This run uses the ASAP7 PDK with modified .lib files. The gates' delay, capacitance and power values were changed, so the results differ from those of the original ASAP7. The other PDK files (.lef, .gds, wire RC) are unchanged.

**src/rtl/exe_muldiv_sequencer.sv**
```systemverilog
// Multi-cycle unsigned MULTU/DIVU sequencer for the EXE stage: shift-add multiply or
// restoring divide over WIDTH cycles, stalling the pipeline, then committing HI/LO.
module exe_muldiv_sequencer #(
   parameter int WIDTH = 32
) (
   input  logic             clk,
   input  logic             rst,
   input  logic             start,
   input  logic [1:0]       op,
   input  logic             flush,
   input  logic [WIDTH-1:0] dataa,
   input  logic [WIDTH-1:0] datab,
   output logic             stall,
   output logic             busy,
   output logic             done,
   output logic [WIDTH-1:0] hi,
   output logic [WIDTH-1:0] lo,
   output logic             div_by_zero,
   output logic [1:0]       state_dbg
);

   localparam int CW = $clog2(WIDTH);

   typedef enum logic [1:0] {
      S_IDLE = 2'd0,
      S_MUL  = 2'd1,
      S_DIV  = 2'd2,
      S_DONE = 2'd3
   } state_t;

   state_t           state, state_nxt;
   logic [CW-1:0]    cnt;
   logic [WIDTH-1:0] operand;
   logic [WIDTH-1:0] acc_hi, acc_lo;
   logic [WIDTH-1:0] acc_hi_nxt, acc_lo_nxt;
   logic [WIDTH:0]   mul_sum, div_shift, div_diff;
   logic             accept, last_iter;

   assign last_iter = (cnt == '0);

   // acc_lo holds the multiplier (MUL) or dividend/quotient (DIV); acc_hi is the
   // upper product half or the partial remainder.
   always_comb begin
      mul_sum    = {1'b0, acc_hi} + (acc_lo[0] ? {1'b0, operand} : '0);
      div_shift  = {acc_hi, acc_lo[WIDTH-1]};
      div_diff   = div_shift - {1'b0, operand};
      acc_hi_nxt = acc_hi;
      acc_lo_nxt = acc_lo;
      if (state == S_MUL) begin
         acc_hi_nxt = mul_sum[WIDTH:1];
         acc_lo_nxt = {mul_sum[0], acc_lo[WIDTH-1:1]};
      end else if (state == S_DIV) begin
         // Remainder stays below the divisor, so the MSB of the W+1-bit difference is the borrow.
         if (div_diff[WIDTH]) begin
            acc_hi_nxt = div_shift[WIDTH-1:0];
            acc_lo_nxt = {acc_lo[WIDTH-2:0], 1'b0};
         end else begin
            acc_hi_nxt = div_diff[WIDTH-1:0];
            acc_lo_nxt = {acc_lo[WIDTH-2:0], 1'b1};
         end
      end
   end

   always_ff @(posedge clk or posedge rst) begin
      if (rst) state <= S_IDLE;
      else     state <= state_nxt;
   end

   always_comb begin
      state_nxt = state;
      case (state)
         S_IDLE: if (accept) state_nxt = op[0] ? S_DIV : S_MUL;
         S_MUL, S_DIV: begin
            if (flush)          state_nxt = S_IDLE;
            else if (last_iter) state_nxt = S_DONE;
         end
         S_DONE: state_nxt = S_IDLE;
         default: state_nxt = S_IDLE;
      endcase
   end

   always_comb begin
      accept    = (state == S_IDLE) && start && !op[1] && !flush;
      stall     = accept || (state == S_MUL) || (state == S_DIV);
      busy      = (state != S_IDLE);
      done      = (state == S_DONE);
      state_dbg = state;
   end

   // Result registers only move on entry to DONE; a flush leaves them untouched.
   always_ff @(posedge clk or posedge rst) begin
      if (rst) begin
         cnt         <= '0;
         operand     <= '0;
         acc_hi      <= '0;
         acc_lo      <= '0;
         hi          <= '0;
         lo          <= '0;
         div_by_zero <= 1'b0;
      end else if (accept) begin
         cnt         <= CW'(WIDTH - 1);
         operand     <= datab;
         acc_hi      <= '0;
         acc_lo      <= dataa;
         div_by_zero <= 1'b0;
      end else if ((state == S_MUL || state == S_DIV) && !flush) begin
         acc_hi <= acc_hi_nxt;
         acc_lo <= acc_lo_nxt;
         cnt    <= cnt - 1'b1;
         if (last_iter) begin
            hi <= acc_hi_nxt;
            lo <= acc_lo_nxt;
            if (state == S_DIV) div_by_zero <= (operand == '0);
         end
      end
   end

endmodule

```
**config.mk**
```make
export PLATFORM = asap7
export DESIGN_NAME = exe_muldiv_sequencer
export DESIGN_NICKNAME = d
export VERILOG_FILES = /design/src/rtl/exe_muldiv_sequencer.sv
export SDC_FILE = /design/constraint.sdc
export NUM_CORES = 1
export LEC_CHECK = 0
export BC_NLDM_LIB_FILES = /design/modified/asap7sc7p5t_AO_RVT_FF_nldm_211120.lib /design/modified/asap7sc7p5t_INVBUF_RVT_FF_nldm_220122.lib /design/modified/asap7sc7p5t_OA_RVT_FF_nldm_211120.lib /design/modified/asap7sc7p5t_SIMPLE_RVT_FF_nldm_211120.lib /design/modified/asap7sc7p5t_SEQ_RVT_FF_nldm_220123.lib
export BUFFER_PORTS_ARGS = -buffer_cell BUFx2_ASAP7_75t_R
export CAP_MARGIN = 20
export CORE_MARGIN = 1.5
export CORE_UTILIZATION = 55
export CORNER = BC
export CTS_CLUSTER_SIZE = 20
export DETAILED_ROUTE_END_ITERATION = 6
export GPL_TIMING_DRIVEN = 0
export PLACE_DENSITY = 0.88
export SYNTH_ARGS = -nofsm -noshare
export SYNTH_HDL_FRONTEND = slang
export SYNTH_SLANG_ARGS = --single-unit
```
**constraint.sdc**
```tcl
# times in ps, capacitances in fF
create_clock -name clk -period 430 [get_ports clk]
set_input_delay 21.5 -clock clk [delete_from_list [all_inputs] [get_ports clk]]
set_output_delay 21.5 -clock clk [all_outputs]
set_load 1 [all_outputs]
```
**asap7_excerpts/config.mk**
```make
# Excerpt of asap7/config.mk
# A value set with ?= is a default, which the design's own settings replace.
export DONT_USE_CELLS          = *x1p*_ASAP7* *xp*_ASAP7*
export DONT_USE_CELLS          += SDF* ICG*
export MIN_ROUTING_LAYER       ?= M2
export MIN_CLK_ROUTING_LAYER   ?= M4
export MAX_ROUTING_LAYER       ?= M7
```
**asap7_excerpts/tech.lef**
```lef
# Excerpt of asap7/lef/asap7_tech_1x_201209.lef
LAYER M1
  TYPE ROUTING ;
  DIRECTION VERTICAL ;
  PITCH 0.036 ;
  WIDTH 0.018 ;
END M1
LAYER M2
  TYPE ROUTING ;
  DIRECTION HORIZONTAL ;
  WIDTH 0.018 ;
  PITCH 0.045 0.036 ;
END M2
LAYER M3
  TYPE ROUTING ;
  DIRECTION VERTICAL ;
  PITCH 0.036 ;
  WIDTH 0.018 ;
END M3
LAYER M4
  TYPE ROUTING ;
  DIRECTION HORIZONTAL ;
  PITCH 0.048 ;
  WIDTH 0.024 ;
END M4
LAYER M5
  TYPE ROUTING ;
  DIRECTION VERTICAL ;
  PITCH 0.048 ;
  WIDTH 0.024 ;
END M5
LAYER M6
  TYPE ROUTING ;
  DIRECTION HORIZONTAL ;
  PITCH 0.064 ;
  WIDTH 0.032 ;
END M6
LAYER M7
  TYPE ROUTING ;
  DIRECTION VERTICAL ;
  PITCH 0.064 ;
  WIDTH 0.032 ;
  TYPE ROUTING ;
  DIRECTION VERTICAL ;
END M7
# Excerpt of asap7/lef/asap7sc7p5t_28_R_1x_220121a.lef
SITE asap7sc7p5t
  CLASS CORE ;
  SIZE 0.054 BY 0.270 ;
END asap7sc7p5t
```
**asap7_excerpts/setRC.tcl**
```tcl
# Excerpt of asap7/setRC.tcl
# Resistance in kohm and capacitance in fF, per um of wire. Final timing uses extracted values instead.
set_layer_rc -layer M2 -resistance 4.62311E-02 -capacitance 1.84542E-01
set_layer_rc -layer M3 -resistance 3.63251E-02 -capacitance 1.53955E-01
set_layer_rc -layer M4 -resistance 2.03083E-02 -capacitance 1.89434E-01
set_layer_rc -layer M5 -resistance 1.93005E-02 -capacitance 1.71593E-01
set_layer_rc -layer M6 -resistance 1.18619E-02 -capacitance 1.76146E-01
set_layer_rc -layer M7 -resistance 1.25311E-02 -capacitance 1.47030E-01
set_wire_rc -signal -resistance 3.23151E-02 -capacitance 1.73323E-01
set_wire_rc -clock -resistance 5.13971E-02 -capacitance 1.44549E-01
```
**asap7_excerpts/modified/cells.lib**
```liberty
/* modified .lib: these are not the original PDK's values */
/* An excerpt, not the whole library; the values are the modified ones that the flow read. It holds,
   for a selection of cell families, the type with the most total area after synthesis of the first
   run. Some cells of the worst setup path after layout of the first run are included. Some of that
   path's arcs have their delay table, with only the index points near the path's slews and loads.
   Where several tables fit an arc's edges, the slowest sets its delay; tables that set no delay on
   this path are left out. The other tables are samples, cut to their first index points. Units and
   nominal conditions, the same in each file, are given once. Everything else is left out. */
/* /design/modified/asap7sc7p5t_AO_RVT_FF_nldm_211120.lib (modified) */
library (asap7sc7p5t_AO_RVT_FF_nldm_211120) {
  delay_model : table_lookup;
  capacitive_load_unit (1,ff);
  leakage_power_unit : "1pW";
  time_unit : "1ps";
  voltage_unit : "1V";
  input_threshold_pct_fall : 50;
  input_threshold_pct_rise : 50;
  nom_voltage : 0.77;
  output_threshold_pct_fall : 50;
  output_threshold_pct_rise : 50;
  slew_lower_threshold_pct_fall : 10;
  slew_lower_threshold_pct_rise : 10;
  slew_upper_threshold_pct_fall : 90;
  slew_upper_threshold_pct_rise : 90;
  lu_table_template (delay_template_7x7_x1) {
    variable_1 : input_net_transition;
    variable_2 : total_output_net_capacitance;
  }
  cell (AO21x1_ASAP7_75t_R) {
    area : 0.08748;
    leakage_power () {
      value : 139.426;
    }
    pin (Y) {
      direction : output;
      function : "(A1 * A2) + (B)";
      max_capacitance : 46.08;
      timing () {
        related_pin : "A2";
        timing_sense : positive_unate;
        timing_type : combinational;
        cell_rise (delay_template_7x7_x1) {
          index_1 ("10, 20");
          index_2 ("0.72, 1.44");
          values ( \
            "14.1862, 16.5215", \
            "16.4216, 18.8141" \
          );
        }
      }
    }
    pin (A1) {
      direction : input;
      capacitance : 0.527007;
    }
    pin (A2) {
      direction : input;
      capacitance : 0.539047;
    }
    pin (B) {
      direction : input;
      capacitance : 0.539294;
    }
  }
}
/* /design/modified/asap7sc7p5t_INVBUF_RVT_FF_nldm_220122.lib (modified) */
library (asap7sc7p5t_INVBUF_RVT_FF_nldm_211120) {
  lu_table_template (delay_template_7x7_x1) {
    variable_1 : input_net_transition;
    variable_2 : total_output_net_capacitance;
  }
  cell (BUFx12f_ASAP7_75t_R) {
    area : 0.26244;
    pin (Y) {
      direction : output;
      function : "A";
      max_capacitance : 368.64;
      timing () {
        related_pin : "A";
        timing_sense : positive_unate;
        timing_type : combinational;
        cell_fall (delay_template_7x7_x1) {
          index_1 ("10, 20");
          index_2 ("5.76, 11.52, 23.04");
          values ( \
            "16.6258, 18.7236, 22.2476", \
            "20.2376, 22.3517, 25.8966" \
          );
        }
      }
    }
    pin (A) {
      direction : input;
      capacitance : 1.97733;
    }
  }
  cell (BUFx2_ASAP7_75t_R) {
    area : 0.0729;
    leakage_power () {
      value : 86.1088;
    }
    pin (Y) {
      direction : output;
      function : "A";
      max_capacitance : 92.16;
    }
    pin (A) {
      direction : input;
      capacitance : 0.438552;
    }
  }
  cell (INVx1_ASAP7_75t_R) {
    area : 0.04374;
    leakage_power () {
      value : 66.2109;
    }
    pin (Y) {
      direction : output;
      function : "!A";
      max_capacitance : 46.08;
      timing () {
        related_pin : "A";
        timing_sense : negative_unate;
        timing_type : combinational;
        cell_fall (delay_template_7x7_x1) {
          index_1 ("10, 20, 40");
          index_2 ("1.44, 2.88, 5.76");
          values ( \
            "6.82557, 9.77794, 15.4582", \
            "8.73777, 12.3487, 18.2743", \
            "11.1944, 16.0771, 23.4349" \
          );
        }
      }
    }
    pin (A) {
      direction : input;
      capacitance : 0.60167;
    }
  }
}
/* /design/modified/asap7sc7p5t_OA_RVT_FF_nldm_211120.lib (modified) */
library (asap7sc7p5t_OA_RVT_FF_nldm_211120) {
  lu_table_template (delay_template_7x7_x1) {
    variable_1 : input_net_transition;
    variable_2 : total_output_net_capacitance;
  }
  power_lut_template (power_template_7x7_x1) {
    variable_1 : input_transition_time;
    variable_2 : total_output_net_capacitance;
  }
  cell (OA21x2_ASAP7_75t_R) {
    area : 0.10206;
    leakage_power () {
      value : 153.911;
    }
    pin (Y) {
      direction : output;
      function : "(A1 * B) + (A2 * B)";
      max_capacitance : 92.16;
      internal_power () {
        related_pin : "B";
        when : "(!A1 * A2)";
        rise_power (power_template_7x7_x1) {
          index_1 ("5, 10");
          index_2 ("1.44, 2.88");
          values ( \
            "0.214467, 0.224392", \
            "0.208639, 0.217906" \
          );
        }
      }
    }
    pin (A1) {
      direction : input;
      capacitance : 0.482318;
    }
    pin (A2) {
      direction : input;
      capacitance : 0.505822;
    }
    pin (B) {
      direction : input;
      capacitance : 0.49633;
    }
  }
  cell (OA22x2_ASAP7_75t_R) {
    area : 0.1458;
    pin (Y) {
      direction : output;
      function : "(A1 * B1) + (A1 * B2) + (A2 * B1) + (A2 * B2)";
      max_capacitance : 92.16;
      timing () {
        related_pin : "B1";
        timing_sense : positive_unate;
        timing_type : combinational;
        when : "(A1 * A2 * !B2)";
        cell_fall (delay_template_7x7_x1) {
          index_1 ("10, 20");
          index_2 ("2.88, 5.76");
          values ( \
            "21.4117, 25.3621", \
            "23.6282, 27.523" \
          );
        }
      }
    }
    pin (A1) {
      direction : input;
      capacitance : 0.476435;
    }
    pin (A2) {
      direction : input;
      capacitance : 0.506681;
    }
    pin (B1) {
      direction : input;
      capacitance : 0.439298;
    }
    pin (B2) {
      direction : input;
      capacitance : 0.482201;
    }
  }
}
/* /design/modified/asap7sc7p5t_SIMPLE_RVT_FF_nldm_211120.lib (modified) */
library (asap7sc7p5t_SIMPLE_RVT_FF_nldm_250407) {
  lu_table_template (delay_template_7x7) {
    variable_1 : input_net_transition;
    variable_2 : total_output_net_capacitance;
  }
  power_lut_template (power_template_7x7) {
    variable_1 : input_transition_time;
    variable_2 : total_output_net_capacitance;
  }
  cell (AND2x2_ASAP7_75t_R) {
    area : 0.08748;
    cell_leakage_power : 151.707;
    leakage_power () {
      value : 151.707;
    }
    pin (Y) {
      direction : output;
      function : "(A * B)";
      max_capacitance : 92.16;
      timing () {
        related_pin : "A";
        timing_sense : positive_unate;
        timing_type : combinational;
        cell_rise (delay_template_7x7) {
          index_1 ("5, 10, 20");
          index_2 ("1.44, 2.88");
          values ( \
            "10.8483, 12.7058", \
            "11.5723, 13.4281", \
            "12.8646, 14.7302" \
          );
        }
      }
    }
    pin (A) {
      direction : input;
      capacitance : 0.469387;
    }
    pin (B) {
      direction : input;
      capacitance : 0.478919;
    }
  }
  cell (FAx1_ASAP7_75t_R) {
    area : 0.20412;
    pin (CON) {
      direction : output;
      function : "(!A * !B) + (!A * !CI) + (!B * !CI)";
      max_capacitance : 46.08;
      timing () {
        related_pin : "CI";
        timing_sense : negative_unate;
        timing_type : combinational;
        when : "(!A * B)";
        cell_rise (delay_template_7x7) {
          index_1 ("5, 10");
          index_2 ("1.44, 2.88");
          values ( \
            "12.1499, 17.4497", \
            "13.1653, 18.5032" \
          );
        }
      }
    }
    pin (SN) {
      direction : output;
      function : "(A * B * !CI) + (A * !B * CI) + (!A * B * CI) + (!A * !B * !CI)";
      max_capacitance : 46.08;
    }
    pin (A) {
      direction : input;
      capacitance : 1.81852;
    }
    pin (B) {
      direction : input;
      capacitance : 1.99536;
    }
    pin (CI) {
      direction : input;
      capacitance : 1.46965;
    }
  }
  cell (MAJx2_ASAP7_75t_R) {
    area : 0.13122;
    cell_leakage_power : 168.126;
    leakage_power () {
      value : 168.126;
    }
    pin (Y) {
      direction : output;
      function : "(A * B) + (A * C) + (B * C)";
      max_capacitance : 92.16;
    }
    pin (A) {
      direction : input;
      capacitance : 0.587479;
    }
    pin (B) {
      direction : input;
      capacitance : 1.11312;
    }
    pin (C) {
      direction : input;
      capacitance : 0.958583;
    }
  }
  cell (NAND2x1_ASAP7_75t_R) {
    area : 0.08748;
    cell_leakage_power : 145.315;
    leakage_power () {
      value : 145.315;
    }
    pin (Y) {
      direction : output;
      function : "(!A) + (!B)";
      max_capacitance : 46.08;
      timing () {
        related_pin : "A";
        timing_sense : negative_unate;
        timing_type : combinational;
        cell_rise (delay_template_7x7) {
          index_1 ("5, 10, 20");
          index_2 ("0.72, 1.44");
          values ( \
            "8.68553, 10.9281", \
            "10.5213, 12.7772", \
            "13.7696, 16.4538" \
          );
        }
      }
    }
    pin (A) {
      direction : input;
      capacitance : 0.938713;
    }
    pin (B) {
      direction : input;
      capacitance : 0.940078;
    }
  }
  cell (NOR2x1_ASAP7_75t_R) {
    area : 0.08748;
    cell_leakage_power : 64.6808;
    leakage_power () {
      value : 64.6808;
    }
    pin (Y) {
      direction : output;
      function : "(!A * !B)";
      max_capacitance : 46.08;
      timing () {
        related_pin : "A";
        timing_sense : negative_unate;
        timing_type : combinational;
        cell_rise (delay_template_7x7) {
          index_1 ("5, 10");
          index_2 ("0.72, 1.44, 2.88");
          values ( \
            "8.03138, 10.2675, 14.6409", \
            "9.47399, 11.7814, 16.1768" \
          );
        }
      }
    }
    pin (A) {
      direction : input;
      capacitance : 0.904235;
    }
    pin (B) {
      direction : input;
      capacitance : 0.916478;
    }
  }
  cell (OR2x2_ASAP7_75t_R) {
    area : 0.08748;
    pin (Y) {
      direction : output;
      function : "(A) + (B)";
      max_capacitance : 92.16;
      timing () {
        related_pin : "A";
        timing_sense : positive_unate;
        timing_type : combinational;
        cell_fall (delay_template_7x7) {
          index_1 ("5, 10, 20, 40");
          index_2 ("1.44, 2.88");
          values ( \
            "15.2906, 17.5511", \
            "16.3816, 18.6403", \
            "18.4377, 20.6973", \
            "21.6024, 23.9373" \
          );
        }
      }
    }
    pin (A) {
      direction : input;
      capacitance : 0.528189;
    }
    pin (B) {
      direction : input;
      capacitance : 0.526279;
    }
  }
  cell (OR3x1_ASAP7_75t_R) {
    area : 0.08748;
    cell_leakage_power : 80.8154;
    leakage_power () {
      value : 80.8154;
    }
    pin (Y) {
      direction : output;
      function : "(A) + (B) + (C)";
      max_capacitance : 46.08;
    }
    pin (A) {
      direction : input;
      capacitance : 0.601399;
    }
    pin (B) {
      direction : input;
      capacitance : 0.564132;
    }
    pin (C) {
      direction : input;
      capacitance : 0.594567;
    }
  }
  cell (TIEHIx1_ASAP7_75t_R) {
    area : 0.04374;
    cell_leakage_power : 0.951331;
    leakage_power () {
      value : 0.951331;
    }
    pin (H) {
      direction : output;
      function : "1";
    }
  }
  cell (XNOR2x2_ASAP7_75t_R) {
    area : 0.16038;
    cell_leakage_power : 239.266;
    leakage_power () {
      value : 239.266;
    }
    pin (Y) {
      direction : output;
      function : "(A * B) + (!A * !B)";
      max_capacitance : 92.16;
      timing () {
        related_pin : "B";
        timing_sense : non_unate;
        timing_type : combinational;
        cell_rise (delay_template_7x7) {
          index_1 ("5, 10");
          index_2 ("1.44, 2.88");
          values ( \
            "15.0075, 16.6896", \
            "16.0935, 17.7704" \
          );
        }
      }
      internal_power () {
        related_pin : "B";
        rise_power (power_template_7x7) {
          index_1 ("5, 10");
          index_2 ("1.44, 2.88");
          values ( \
            "1.26845, 1.28847", \
            "1.25633, 1.27515" \
          );
        }
      }
    }
    pin (A) {
      direction : input;
      capacitance : 1.20129;
    }
    pin (B) {
      direction : input;
      capacitance : 1.12592;
    }
  }
}
/* /design/modified/asap7sc7p5t_SEQ_RVT_FF_nldm_220123.lib (modified) */
library (asap7sc7p5t_SEQ_RVT_FF_nldm_220123) {
  lu_table_template (delay_template_7x7) {
    variable_1 : input_net_transition;
    variable_2 : total_output_net_capacitance;
  }
  power_lut_template (passive_power_template_7x1) {
    variable_1 : input_transition_time;
  }
  cell (DFFASRHQNx1_ASAP7_75t_R) {
    area : 0.37908;
    leakage_power () {
      value : 183.044;
    }
    pin (QN) {
      direction : output;
      function : "IQN";
      max_capacitance : 46.08;
      timing () {
        related_pin : "CLK";
        timing_sense : non_unate;
        timing_type : rising_edge;
        cell_fall (delay_template_7x7) {
          index_1 ("5, 10, 20, 40");
          index_2 ("0.72, 1.44");
          values ( \
            "46.7487, 51.7641", \
            "48.7099, 53.7317", \
            "52.2967, 57.3106", \
            "57.6088, 62.6185" \
          );
        }
      }
    }
    pin (CLK) {
      direction : input;
      capacitance : 0.437742;
      internal_power () {
        when : "(!D * !RESETN * !SETN * !QN)";
        rise_power (passive_power_template_7x1) {
          index_1 ("5, 10, 20");
          values ( \
            "0.351225, 0.346143, 0.341221" \
          );
        }
      }
    }
    pin (D) {
      direction : input;
      capacitance : 0.542383;
    }
    pin (RESETN) {
      direction : input;
      capacitance : 0.698531;
    }
    pin (SETN) {
      direction : input;
      capacitance : 1.01308;
    }
    ff (IQN,IQNN) {
      clear : "!SETN";
      clocked_on : "CLK";
      next_state : "!D";
      preset : "!RESETN";
    }
  }
}
```
# results with the modified .lib
* The excerpt's cells in the synthesized netlist of the first run
** Instances and area
- DFFASRHQNx1 :: count 168, total area 63.685 µm²
- XNOR2x2 :: count 138, total area 22.132 µm²
- OA21x2 :: count 128, total area 13.064 µm²
- AO21x1 :: count 138, total area 12.072 µm²
- OA22x2 :: count 64, total area 9.331 µm²
- BUFx2 :: count 119, total area 8.675 µm²
- AND2x2 :: count 90, total area 7.873 µm²
- OR3x1 :: count 89, total area 7.786 µm²
- INVx1 :: count 161, total area 7.042 µm²
- OR2x2 :: count 59, total area 5.161 µm²
- NAND2x1 :: count 49, total area 4.287 µm²
- MAJx2 :: count 29, total area 3.805 µm²
- NOR2x1 :: count 34, total area 2.974 µm²
- BUFx12f :: count 2, total area 0.525 µm²
- FAx1 :: count 2, total area 0.408 µm²
- TIEHIx1 :: count 1, total area 0.044 µm²
- types not in the excerpt (31) :: count 409, total area 48.916 µm²
- all cells :: count 1680, total area 217.781 µm²

* Slew, load and delay along the final worst setup path of the first run
With extracted wires. A load is pins plus wire; the timer also models wire resistance, so a delay can differ from the table's value at that load.
** Start of the path
- Kind :: flip-flop to flip-flop
- Launch clock arrival :: 76.0 ps
** Arc by arc
- DFFASRHQNx1 :: arc CLK -> QN, edge in and out rise -> fall, input wire delay 0.0 ps, slew at the input 17.8 ps, fanout 1, load capacitance 1.10 fF, cell delay 54.1 ps, output arrival 130.2 ps
- BUFx6f :: arc A -> Y, edge in and out fall -> fall, input wire delay 0.1 ps, slew at the input 21.4 ps, fanout 4, load capacitance 5.23 fF, cell delay 21.2 ps, output arrival 151.4 ps
- BUFx12f :: arc A -> Y, edge in and out fall -> fall, input wire delay 1.6 ps, slew at the input 11.7 ps, fanout 10, load capacitance 15.21 fF, cell delay 19.9 ps, output arrival 172.9 ps
- BUFx12f :: arc A -> Y, edge in and out fall -> fall, input wire delay 1.0 ps, slew at the input 14.6 ps, fanout 11, load capacitance 12.90 fF, cell delay 19.7 ps, output arrival 193.6 ps
- BUFx12f :: arc A -> Y, edge in and out fall -> fall, input wire delay 0.8 ps, slew at the input 13.3 ps, fanout 14, load capacitance 16.41 fF, cell delay 20.2 ps, output arrival 214.6 ps
- BUFx12f :: arc A -> Y, edge in and out fall -> fall, input wire delay 2.3 ps, slew at the input 17.0 ps, fanout 8, load capacitance 6.31 fF, cell delay 18.9 ps, output arrival 235.8 ps
- OR2x2 :: arc A -> Y, edge in and out fall -> fall, input wire delay 2.1 ps, slew at the input 10.7 ps, fanout 1, load capacitance 1.52 fF, cell delay 16.6 ps, output arrival 254.6 ps
- FAx1 :: arc CI -> CON, edge in and out fall -> rise, input wire delay 0.1 ps, slew at the input 8.6 ps, fanout 2, load capacitance 1.98 fF, cell delay 14.8 ps, output arrival 269.5 ps
- INVx1 :: arc A -> Y, edge in and out rise -> fall, input wire delay 0.1 ps, slew at the input 28.3 ps, fanout 4, load capacitance 2.77 fF, cell delay 13.4 ps, output arrival 283.0 ps
- OR4x1 :: arc D -> Y, edge in and out fall -> fall, input wire delay 0.3 ps, slew at the input 17.5 ps, fanout 1, load capacitance 0.65 fF, cell delay 24.9 ps, output arrival 308.3 ps
- OA21x2 :: arc B -> Y, edge in and out fall -> fall, input wire delay 0.0 ps, slew at the input 8.9 ps, fanout 2, load capacitance 1.62 fF, cell delay 13.3 ps, output arrival 321.6 ps
- AO21x1 :: arc A2 -> Y, edge in and out fall -> fall, input wire delay 0.1 ps, slew at the input 8.1 ps, fanout 2, load capacitance 1.53 fF, cell delay 17.2 ps, output arrival 338.9 ps
- AO21x2 :: arc A1 -> Y, edge in and out fall -> fall, input wire delay 0.2 ps, slew at the input 11.5 ps, fanout 3, load capacitance 3.25 fF, cell delay 22.8 ps, output arrival 361.9 ps
- OA21x2 :: arc A1 -> Y, edge in and out fall -> fall, input wire delay 0.5 ps, slew at the input 13.5 ps, fanout 3, load capacitance 4.50 fF, cell delay 22.1 ps, output arrival 384.5 ps
- OA22x2 :: arc B1 -> Y, edge in and out fall -> fall, input wire delay 0.8 ps, slew at the input 16.0 ps, fanout 4, load capacitance 3.52 fF, cell delay 23.5 ps, output arrival 408.8 ps
- OA21x2 :: arc A1 -> Y, edge in and out fall -> fall, input wire delay 0.5 ps, slew at the input 13.6 ps, fanout 1, load capacitance 1.91 fF, cell delay 18.6 ps, output arrival 427.8 ps
- XNOR2x2 :: arc B -> Y, edge in and out fall -> rise, input wire delay 0.3 ps, slew at the input 9.1 ps, fanout 1, load capacitance 0.72 fF, cell delay 15.0 ps, output arrival 443.1 ps
- AO221x1 :: arc B1 -> Y, edge in and out rise -> rise, input wire delay 0.1 ps, slew at the input 5.0 ps, fanout 2, load capacitance 1.62 fF, cell delay 20.7 ps, output arrival 463.8 ps
- AO21x1 :: arc A2 -> Y, edge in and out rise -> rise, input wire delay 0.1 ps, slew at the input 15.5 ps, fanout 1, load capacitance 1.11 fF, cell delay 16.7 ps, output arrival 480.6 ps
** End of the path
- Data arrival time :: 480.7 ps
- Required time :: 487.4 ps
- Slack :: 6.6 ps

# results with the modified .lib
==> flow_summary.ini, run 1 <==
[run_status]
status = finished clean

[pwr]
p_total_mw = 5.34
p_leak_nw = 229
power_density_nw_per_um2 = 20400
ir_drop_uv = 7670

[sta]
setup_viol = 0
fmax_mhz = 2360
rsz0062_at_grt = false
finalWorstSetupSlack_ps = 6.63
fin_crit_sh_pct = 98.5
hold_viol_final = 0
worst_pin_slew_ps = 162
period_needed_ps = 423
fin_worst_skew_ps = 5.71
slew_headroom_pct = 49.5
fin_setup_tns_ps = 0
drv_slew = 0

[worst_setup_path]
crit_fanout = 14
path_cells = BUFx6f > BUFx12f > BUFx12f > BUFx12f > BUFx12f > OR2x2 > FAx1 > INVx1 > OR4x1 > OA21x2 > AO21x1 > AO21x2 > OA21x2 > OA22x2 > OA21x2 > XNOR2x2 > AO221x1 > AO21x1
path_common_cell = BUFx12f
startpoint_type = register
worst_ep_arrival_time_ps = 481
slowest_delay_ps = 54
cp_slowest_cell = DFFASRHQNx1
end_kind = register
path_class = reg2reg
required_ps = 487

[logic_synthesis]
async_reset_ff_share_pct = 100
postSynthCellCount = 1680
synth_area_leader_cell = DFFASRHQNx1
synth.avg_cell_area_sq_um = 0.130
synth_top_area_share_pct = 29.2
synthTopCellsByArea = DFFASRHQNx1, XNOR2x2, OA21x2, AO21x1, OA22x2
ys.flop_type = DFFASRHQNx1
ys.warnings.count = 1
ys_types = 47
ys_seq_area_share_pct = 29.2
ys_ff_latch = 168
synth_area_sq_um = 218

[route]
via_count = 19600
wirelength_um = 6350
vias_per_cell = 8.21
firstDrtPassIters = 6
drc = 0
drt_iter0_drc = 590
wl_per_cell_um = 2.66
drtAntennaViolNets = 0

[placed_design]
gp_congestion = 0.645
dp_slack_ps = -41.9
place_inst = 2134
io_buffers = 139
dpl.hpwl_um = 4460

[die]
die_x_um = 22.9
start_util_pct = 55.6
dieArea_sq_um = 524
die_h_um = 22.9
core_area_sq_um = 392
io_pins = 140
std_cell_rows = 73

[global_route]
grtUsageTotal_pct = 14.1
overflow = 0
grt_pass1_vias = 17500
grt_pass1_wl_um = 9500
grt_max_degree = 74

[cts]
worstSkewPairLatency_ps = 77
cts.sinks = 168
cts_buffers = 17
clk_pin_slew_ps = 19
htree_levels = 4
cts_tree = done
cts.path.max_buffers = 2
root_buffer = BUFx4

[final_layout]
fin_cells = 2390
fillers = 1780
final_util_pct = 67.0
final_cell_mix = BUFx2, DFFASRHQNx1, TIEHIx1
final_common_cell = BUFx2
drive_above_1_share_pct = 51.4
antenna-diode-count = 0
nNetsFinal = 2304
area_growth_pct = 20.5

[job]
cap_violations = 0

[hold_path]
min_path_type = in2reg
-- metal layers --
layer  vias up  wire length, um  global-route usage, %
M1        6786                -                      -
M2       10400             1880                   30.6
M3        2156             3180                   29.4
M4         296             1010                   4.38
M5          12              266                   4.54
M6           4                6                      0
M7           -                4                 0.0851
-- stage by stage --
| stage | hold WS, ps | area [sq um] |
|---|---|---|
| after CTS | 0.0106 | 261 |
| after detailed placement | 28.1 | 240 |
| final | 2.53 | 262 |
| after floorplan | 22.8 | 225 |
| after global routing | 0.0810 | 262 |
| after global placement | 36.5 | 239 |
-- synthesized netlist by cell type, types with 42 or more instances --
master       count
DFFASRHQNx1    168
INVx1          161
AO21x1         138
XNOR2x2        138
OA21x2         128
BUFx2          119
AND2x2          90
OR3x1           89
OA22x2          64
AOI21x1         62
OR2x2           59
AND3x1          56
OA211x2         56
NAND2x1         49
OAI21x1         42
-- critical path: cells and delay by family, from the launching register on --
family | cells | cell delay [ps]
AOI/OAI and AO/OA | 8 | 155
buffers and inverters | 6 | 113
DFF | 1 | 54
and+or+nand+nor | 2 | 42
xor gates and xnor gates | 1 | 15
adders and majority gates | 1 | 15
-- layout make-up --
| type | count | area (sq um) | area share [%] |
|---|---|---|---|
| clock inverters | 13 | 2.07 | 0.789 |
| repair buffers | 368 | 27.5 | 10.5 |
| clock buffers | 18 | 3.48 | 1.33 |
| multi-input cells | 1192 | 134 | 51.1 |
| inverters | 166 | 7.36 | 2.81 |
| tie cells | 168 | 7.35 | 2.80 |
| well taps | 146 | 4.26 | 1.62 |
| flip-flops and latches | 168 | 63.7 | 24.3 |
| plain buffers | 151 | 12.5 | 4.78 |
-- registers in the layout (all words and copies together), names as in the netlist --
name	flops
acc_hi	32
acc_lo	32
hi	32
lo	32
operand	32
cnt	5
state_dbg	2
div_by_zero	1
-- where the power goes --
part	switching (mW)	internal [mW]
registers	0.133	0.773
clock network	0.232	0.419
logic	1.68	2.11
-- kinds of logic after synthesis --
logic type                 share of synthesized area, %
other                                            0.0201
adders and majority gates                          1.93
DFF                                                29.2
and+or+nand+nor                                    18.0
AOI/OAI and AO/OA                                  30.7
xor gates and xnor gates                           11.0
buffers and inverters                              9.12
-- worst paths after layout --
path / startpoint / to / slack (ps) / depth (start not counted)
max in group asynchronous: rst / operand[8]$_DFFE_PP0P_ / 367 / 6
max: acc_lo[0]$_DFFE_PP0P_ / acc_hi[29]$_DFFE_PP0P_ / 7 / 18
min reg2reg: hi[0]$_DFFE_PP0P_ / hi[0]$_DFFE_PP0P_ / 48 / 1
min in group asynchronous: rst / hi[21]$_DFFE_PP0P_ / 6 / 6
min: dataa[22] / acc_lo[22]$_DFFE_PP0P_ / 3 / 7
max reg2reg: acc_lo[0]$_DFFE_PP0P_ / acc_hi[29]$_DFFE_PP0P_ / 7 / 18
-- what timing repair did --
action                                  4_1_cts  5_1_grt
endpoints found under the setup margin       22       10
hold buffers                                215        4
setup buffers                                 0        7
resized for setup                             4        2
hold endpoints to repair                    222        4
gates cloned                                  0        1
pin swaps                                     0        1
Note: power is estimated with default switching activity, not from simulation.
==> inputs of run 2 (changes only) <==
Settings changed: PLACE_DENSITY 0.88 to 0.85.
Clock period 430 ps to 450 ps, I/O delays scaled along.
# results with the modified .lib
==> run 2 against run 1 <==
Utilization grew 0.23 points. Routed wire length up 0.54%. Total power decreased by 4.6%. Non-clock buffer count fell by 2. Critical endpoint unchanged.
==> flow_summary.ini, run 2 (synthesis results as in run 1) <==
[run_status]
status = finished clean

[global_route]
grt_pass1_wl_um = 9560
grt_max_degree = 75
grtUsageTotal_pct = 14.2
grt_pass1_vias = 17600
overflow = 0

[sta]
slew_headroom_pct = 52.5
hold_slack_ps = 4.09
fmax_mhz = 2270
rsz0062_at_grt = false
worst_pin_slew_ps = 152
period_needed_ps = 440
fin_crit_sh_pct = 97.8
fin_worst_skew_ps = 8.85
setup_viol = 0
hold_viol_final = 0
drv_slew = 0

[route]
vias_per_cell = 8.18
drt_iter0_drc = 551
firstDrtPassIters = 6
drc = 0
wirelength_um = 6380
wl_per_cell_um = 2.67
via_count = 19500
drtAntennaViolNets = 0

[pwr]
power_density_nw_per_um2 = 19400
p_leak_nw = 229
ir_drop_uv = 7690
p_total_mw = 5.10

[worst_setup_path]
path_class = reg2reg
path_cells = BUFx6f > BUFx12f > BUFx12f > BUFx6f > BUFx12f > OR2x2 > FAx1 > INVx1 > OR4x1 > OA21x2 > AO21x1 > AO21x1 > OA21x2 > OA22x2 > OA21x2 > XNOR2x2 > AO221x1 > AO21x1
cp_slowest_cell = DFFASRHQNx1
slowest_delay_ps = 55
startpoint_type = register
worst_ep_arrival_time_ps = 499
crit_fanout = 28
reg2reg_from = acc_lo[0]$_DFFE_PP0P_
worstSetupStartpoint = acc_lo[0]$_DFFE_PP0P_
end_kind = register
required_ps = 509

[cts]
root_buffer = BUFx4
cts.path.max_buffers = 2
cts_buffers = 17
worstSkewPairLatency_ps = 80
htree_levels = 4
cts.sinks = 168
clk_pin_slew_ps = 18
postCtsSetupBuffers = 0
cts_tree = done

[final_layout]
final_common_cell = BUFx2
drive_above_1_share_pct = 51.4
fillers = 1821
nNetsFinal = 2302
area_growth_pct = 20.9
final_cell_area_sq_um = 263
antenna-diode-count = 0
final_cell_mix = BUFx2, DFFASRHQNx1, TIEHIx1

[placed_design]
dpl.hpwl_um = 4520
gp_congestion = 0.639
io_buffers = 139
dpl_cell_area_sq_um = 240

[die]
die_x_um = 22.9
die_h_um = 22.9
start_util_pct = 55.6
dieArea_sq_um = 524
io_pins = 140
core_area_sq_um = 392
std_cell_rows = 73

[hold_path]
hp-start = dataa[23]
min_path_type = in2reg

[job]
cap_violations = 0
run 2: cell count changes in the layout (fill, tap and decap cells not counted), sizes merged:
cell,delta
CKINVDC,+5
BUF,-3
INV,-3
run 2: final timing paths:
path                                     endpoint  slack (ps)  cells after the start
setup / recovery           acc_hi[29]$_DFFE_PP0P_          10                     18
hold / removal             acc_lo[23]$_DFFE_PP0P_           4                      7
setup reg to reg           acc_hi[29]$_DFFE_PP0P_          10                     18
hold reg to reg                lo[27]$_DFFE_PP0P_          47                      1
max in group asynchronous  acc_hi[11]$_DFFE_PP0P_         373                      7
min in group asynchronous       lo[8]$_DFFE_PP0P_          18                      7
run 2: what timing repair did:
action | CTS | global route
hold buffers | 212 | 13
endpoints found under the hold margin | 218 | 13
resized for setup | 4 | 0
setup endpoints to repair | 20 | 0
run 2: area by class of cell:
| cell class | count | area [sq um] | share of cell area [%] |
|---|---|---|---|
| clock inverters | 15 | 3.51 | 1.33 |
| inverters | 166 | 7.36 | 2.80 |
| flip-flops and latches | 168 | 63.7 | 24.2 |
| plain buffers | 151 | 12.4 | 4.72 |
| tie cells | 168 | 7.35 | 2.79 |
| repair buffers | 366 | 27.2 | 10.3 |
| multi-input cells | 1192 | 134 | 51.0 |
| clock buffers | 17 | 3.37 | 1.28 |
| well taps | 146 | 4.26 | 1.62 |
run 2: per-layer routing:
| metal | wire [um] | part of all wire [%] | track usage (%) | vias up |
|---|---|---|---|---|
| M7 | 1 | 0.016 | 0 | - |
| M6 | 3 | 0.047 | 0 | 2 |
| M5 | 223 | 3.5 | 3.90 | 10 |
| M4 | 1050 | 16 | 4.28 | 265 |
| M3 | 3200 | 50 | 29.5 | 2088 |
| M2 | 1910 | 30 | 31.6 | 10400 |
| M1 | - | - | - | 6783 |
run 2: per-stage QoR:
stage / setup TNS, ps / worst slack [ps] / util (%) / cells
2_1_floorplan: 0 / 16.6 / - / 1847
3_3_place_gp: -324 / -31.3 / 61.1 / 2132
3_5_place_dp: -391 / -34.9 / 61.3 / 2134
4_1_cts: 0 / 14.8 / 67.0 / 2376
5_1_grt: 0 / 0.458 / 67.2 / 2389
6_report: 0 / 9.82 / 67.2 / 2389
run 2: where the power goes:
group          total [mW]  switching [mW]  internal, mW
Sequential          0.865           0.128         0.738
Combinational        3.58            1.60          1.98
Clock               0.652           0.245         0.407
Total                5.10            1.97          3.13
run 2: critical path, delay by kind of cell, from the launching register on:
family / cells / cell delay (ps)
AO/OA/AOI/OAI: 8 / 158
XOR/XNOR: 1 / 15
adder cells (fa/ha/maj): 1 / 16
buffers and inverters: 6 / 127
flip-flops: 1 / 55
AND/OR/NAND/NOR: 2 / 43
==> inputs of run 3 (changes only) <==
Settings changed: BUFFER_PORTS_ARGS -buffer_cell BUFx2_ASAP7_75t_R to -buffer_cell BUFx3_ASAP7_75t_R.
# results with the modified .lib
==> run 3 against run 2 <==
Die area is the same. Fmax shrank 1.6%. Worst setup slack got worse by 7.2 ps. Critical path type unchanged. Combinational power hardly changed. Via count shrank 2.2%. Highest routed layer is now M6. First-iteration DRC count rose by 15%. Routed wire length shrank 3.4%. Register-to-register slack worse by 7 ps. Clock power down 3%. Sequential power about the same. Clock skew down 3.0 ps. Largest cell class unchanged. Critical endpoint is now hi[25]$_DFFE_PP0P_.
==> flow_summary.ini, run 3 (synthesis results as in run 1) <==
[pwr]
swShare_pct = 37.9
p_clk_share_pct = 12.5
ir_drop_uv = 7950
power_density_nw_per_um2 = 19300
internal-power_mw = 3.17
p_leak_nw = 233
p_seq_share_pct = 16.9
p_total_mw = 5.10
power_switching_mw = 1.93
power_frac_comb_pct = 70.6

[final_layout]
drive_above_1_share_pct = 51.3
final_cell_mix = BUFx2, DFFASRHQNx1, TIEHIx1
area_growth_pct = 21.4
fillers = 1888
antenna-diode-count = 0
final_common_cell = BUFx2
final_util_pct = 67.5
nNetsFinal = 2298

[sta]
hold_viol_final = 0
fin_worst_skew_ps = 5.81
fmax_mhz = 2240
hold_slack_ps = 2.32
period_needed_ps = 447
fin_setup_tns_ps = 0
drv_slew = 0
rsz0062_at_grt = false
fin_crit_sh_pct = 99.4
finalWorstSetupSlack_ps = 2.57
slew_headroom_pct = 53.4
setup_viol = 0
worst_pin_slew_ps = 149

[worst_setup_path]
worst_ep_arrival_time_ps = 504
path_class = reg2reg
end_kind = register
path_cells = BUFx6f > BUFx12f > BUFx12f > BUFx12f > BUFx12f > OR2x2 > FAx1 > INVx1 > OR4x1 > OA21x2 > AO21x1 > AO21x2 > OA21x2 > OA22x2 > OA211x2 > XNOR2x1 > AO22x1 > OA31x2
required_ps = 506
worstSetupStartpoint = acc_lo[0]$_DFFE_PP0P_
r2r_cells = 18
reg2reg_from = acc_lo[0]$_DFFE_PP0P_
cp_slowest_cell = DFFASRHQNx1
critPathBufInv = 6
crit_fanout = 28
rr_endpoint = hi[25]$_DFFE_PP0P_
startpoint_type = register
worst-path-stages = 18
reg2reg_slack_ps = 3
critPathCapture = hi[25]$_DFFE_PP0P_
slowest_delay_ps = 55
crit_family = compound AO/OA/AOI/OAI gates
path_common_cell = BUFx12f

[die]
core_area_sq_um = 392
die_h_um = 22.9
dieArea_sq_um = 524
start_util_pct = 55.6
io_pins = 140
die_x_um = 22.9
std_cell_rows = 73

[route]
firstDrtPassIters = 4
drtAntennaViolNets = 0
wl_m2_um = 1930
drc = 0
wl_m3_um = 3030
vias_per_cell = 8.01
wl_per_cell_um = 2.58
drt_iter0_drc = 635
via_count = 19100
wirelength_um = 6160
wl_m4_um = 976

[global_route]
grt_pass1_vias = 17100
grtUsageTotal_pct = 13.8
grt_max_degree = 71
grt_pass1_wl_um = 9280
overflow = 0

[job]
cap_violations = 0

[hold_path]
min_path_type = in2reg
hp-start = dataa[23]

[cts]
cts.sinks = 168
htree_levels = 4
root_buffer = BUFx4
cts.path.max_buffers = 2
cts_tree = done
cts_buffers = 17
clk_pin_slew_ps = 19
worstSkewPairLatency_ps = 76

[run_status]
status = finished clean

[placed_design]
io_buffers = 139
gp_congestion = 0.641
dp_slack_ps = -34.9
dpl.hpwl_um = 4500
==> run 3: changes by cell type in the layout (fill, tap and decap cells not counted), moves of 2 or more <==
cell,delta
BUFx2,-149
BUFx3,+145
BUFx4f,+2
CKINVDCx6p67,-2
==> run 3: repair_timing <==
action / in CTS / in global routing
gates resized for setup: 4 / 3
pin swaps: 0 / 1
setup endpoints to repair: 20 / 10
gates cloned: 0 / 0
hold buffers: 215 / 0
endpoints found under the hold margin: 184 / 0
setup buffers: 0 / 6
==> run 3: power by group through the flow <==
stage	Combinational (mW)	Clock, mW	Sequential [mW]
6_report	3.60	0.635	0.863
5_1_grt	3.69	0.653	0.873
4_1_cts	3.52	0.636	0.860
3_5_place_dp	3.40	0	0.873
3_3_place_gp	3.37	0	0.877
2_1_floorplan	2.99	0	0.858
==> run 3: layout make-up <==
| type | count | area [sq um] | share of cell area [%] |
|---|---|---|---|
| clock buffer | 19 | 3.60 | 1.36 |
| clock inverter | 13 | 2.29 | 0.866 |
| timing repair buffer | 362 | 29.0 | 11.0 |
| inverter | 166 | 7.36 | 2.79 |
| buffer | 151 | 12.5 | 4.74 |
| tie | 168 | 7.35 | 2.78 |
| tap | 146 | 4.26 | 1.61 |
| multi-input combinational | 1192 | 134 | 50.8 |
| sequential | 168 | 63.7 | 24.1 |
==> run 3: tightest hold or removal path, cell delays in order <==
cell and delay, ps:
BUFx2 13, BUFx3 14, BUFx2 14, INVx1 4
BUFx2 14, OA22x2 12, OAI21x1 4
==> run 3: worst min path at each step <==
stage,endpoint,slack (ps),depth (start not counted)
after global placement,operand[4]$_DFFE_PP0P_,36,2
final,acc_lo[23]$_DFFE_PP0P_,2,7
after detailed placement,lo[3]$_DFFE_PP0P_,28,2
after floorplan,operand[4]$_DFFE_PP0P_,24,1
after global routing,acc_lo[24]$_DFFE_PP0P_,2,7
after CTS,acc_lo[11]$_DFFE_PP0P_,0.8,7
==> run 3: metal layers <==
metal / vias to the layer above / part of all wire, % / track usage [%]
M4: 239 / 16 / 3.74
M7: - / 0 / 0
M6: 0 / 0.11 / 0
M3: 1903 / 49 / 28.4
M5: 6 / 3.6 / 3.66
M1: 6773 / - / -
M2: 10200 / 31 / 31.5
==> run 3: metrics by stage <==
stage | cells | instance area (sq um)
finish | 2385 | 264
global route | 2385 | 264
CTS | 2379 | 264
detailed placement | 2134 | 242
global placement | 2132 | 242
floorplan | 1847 | 225
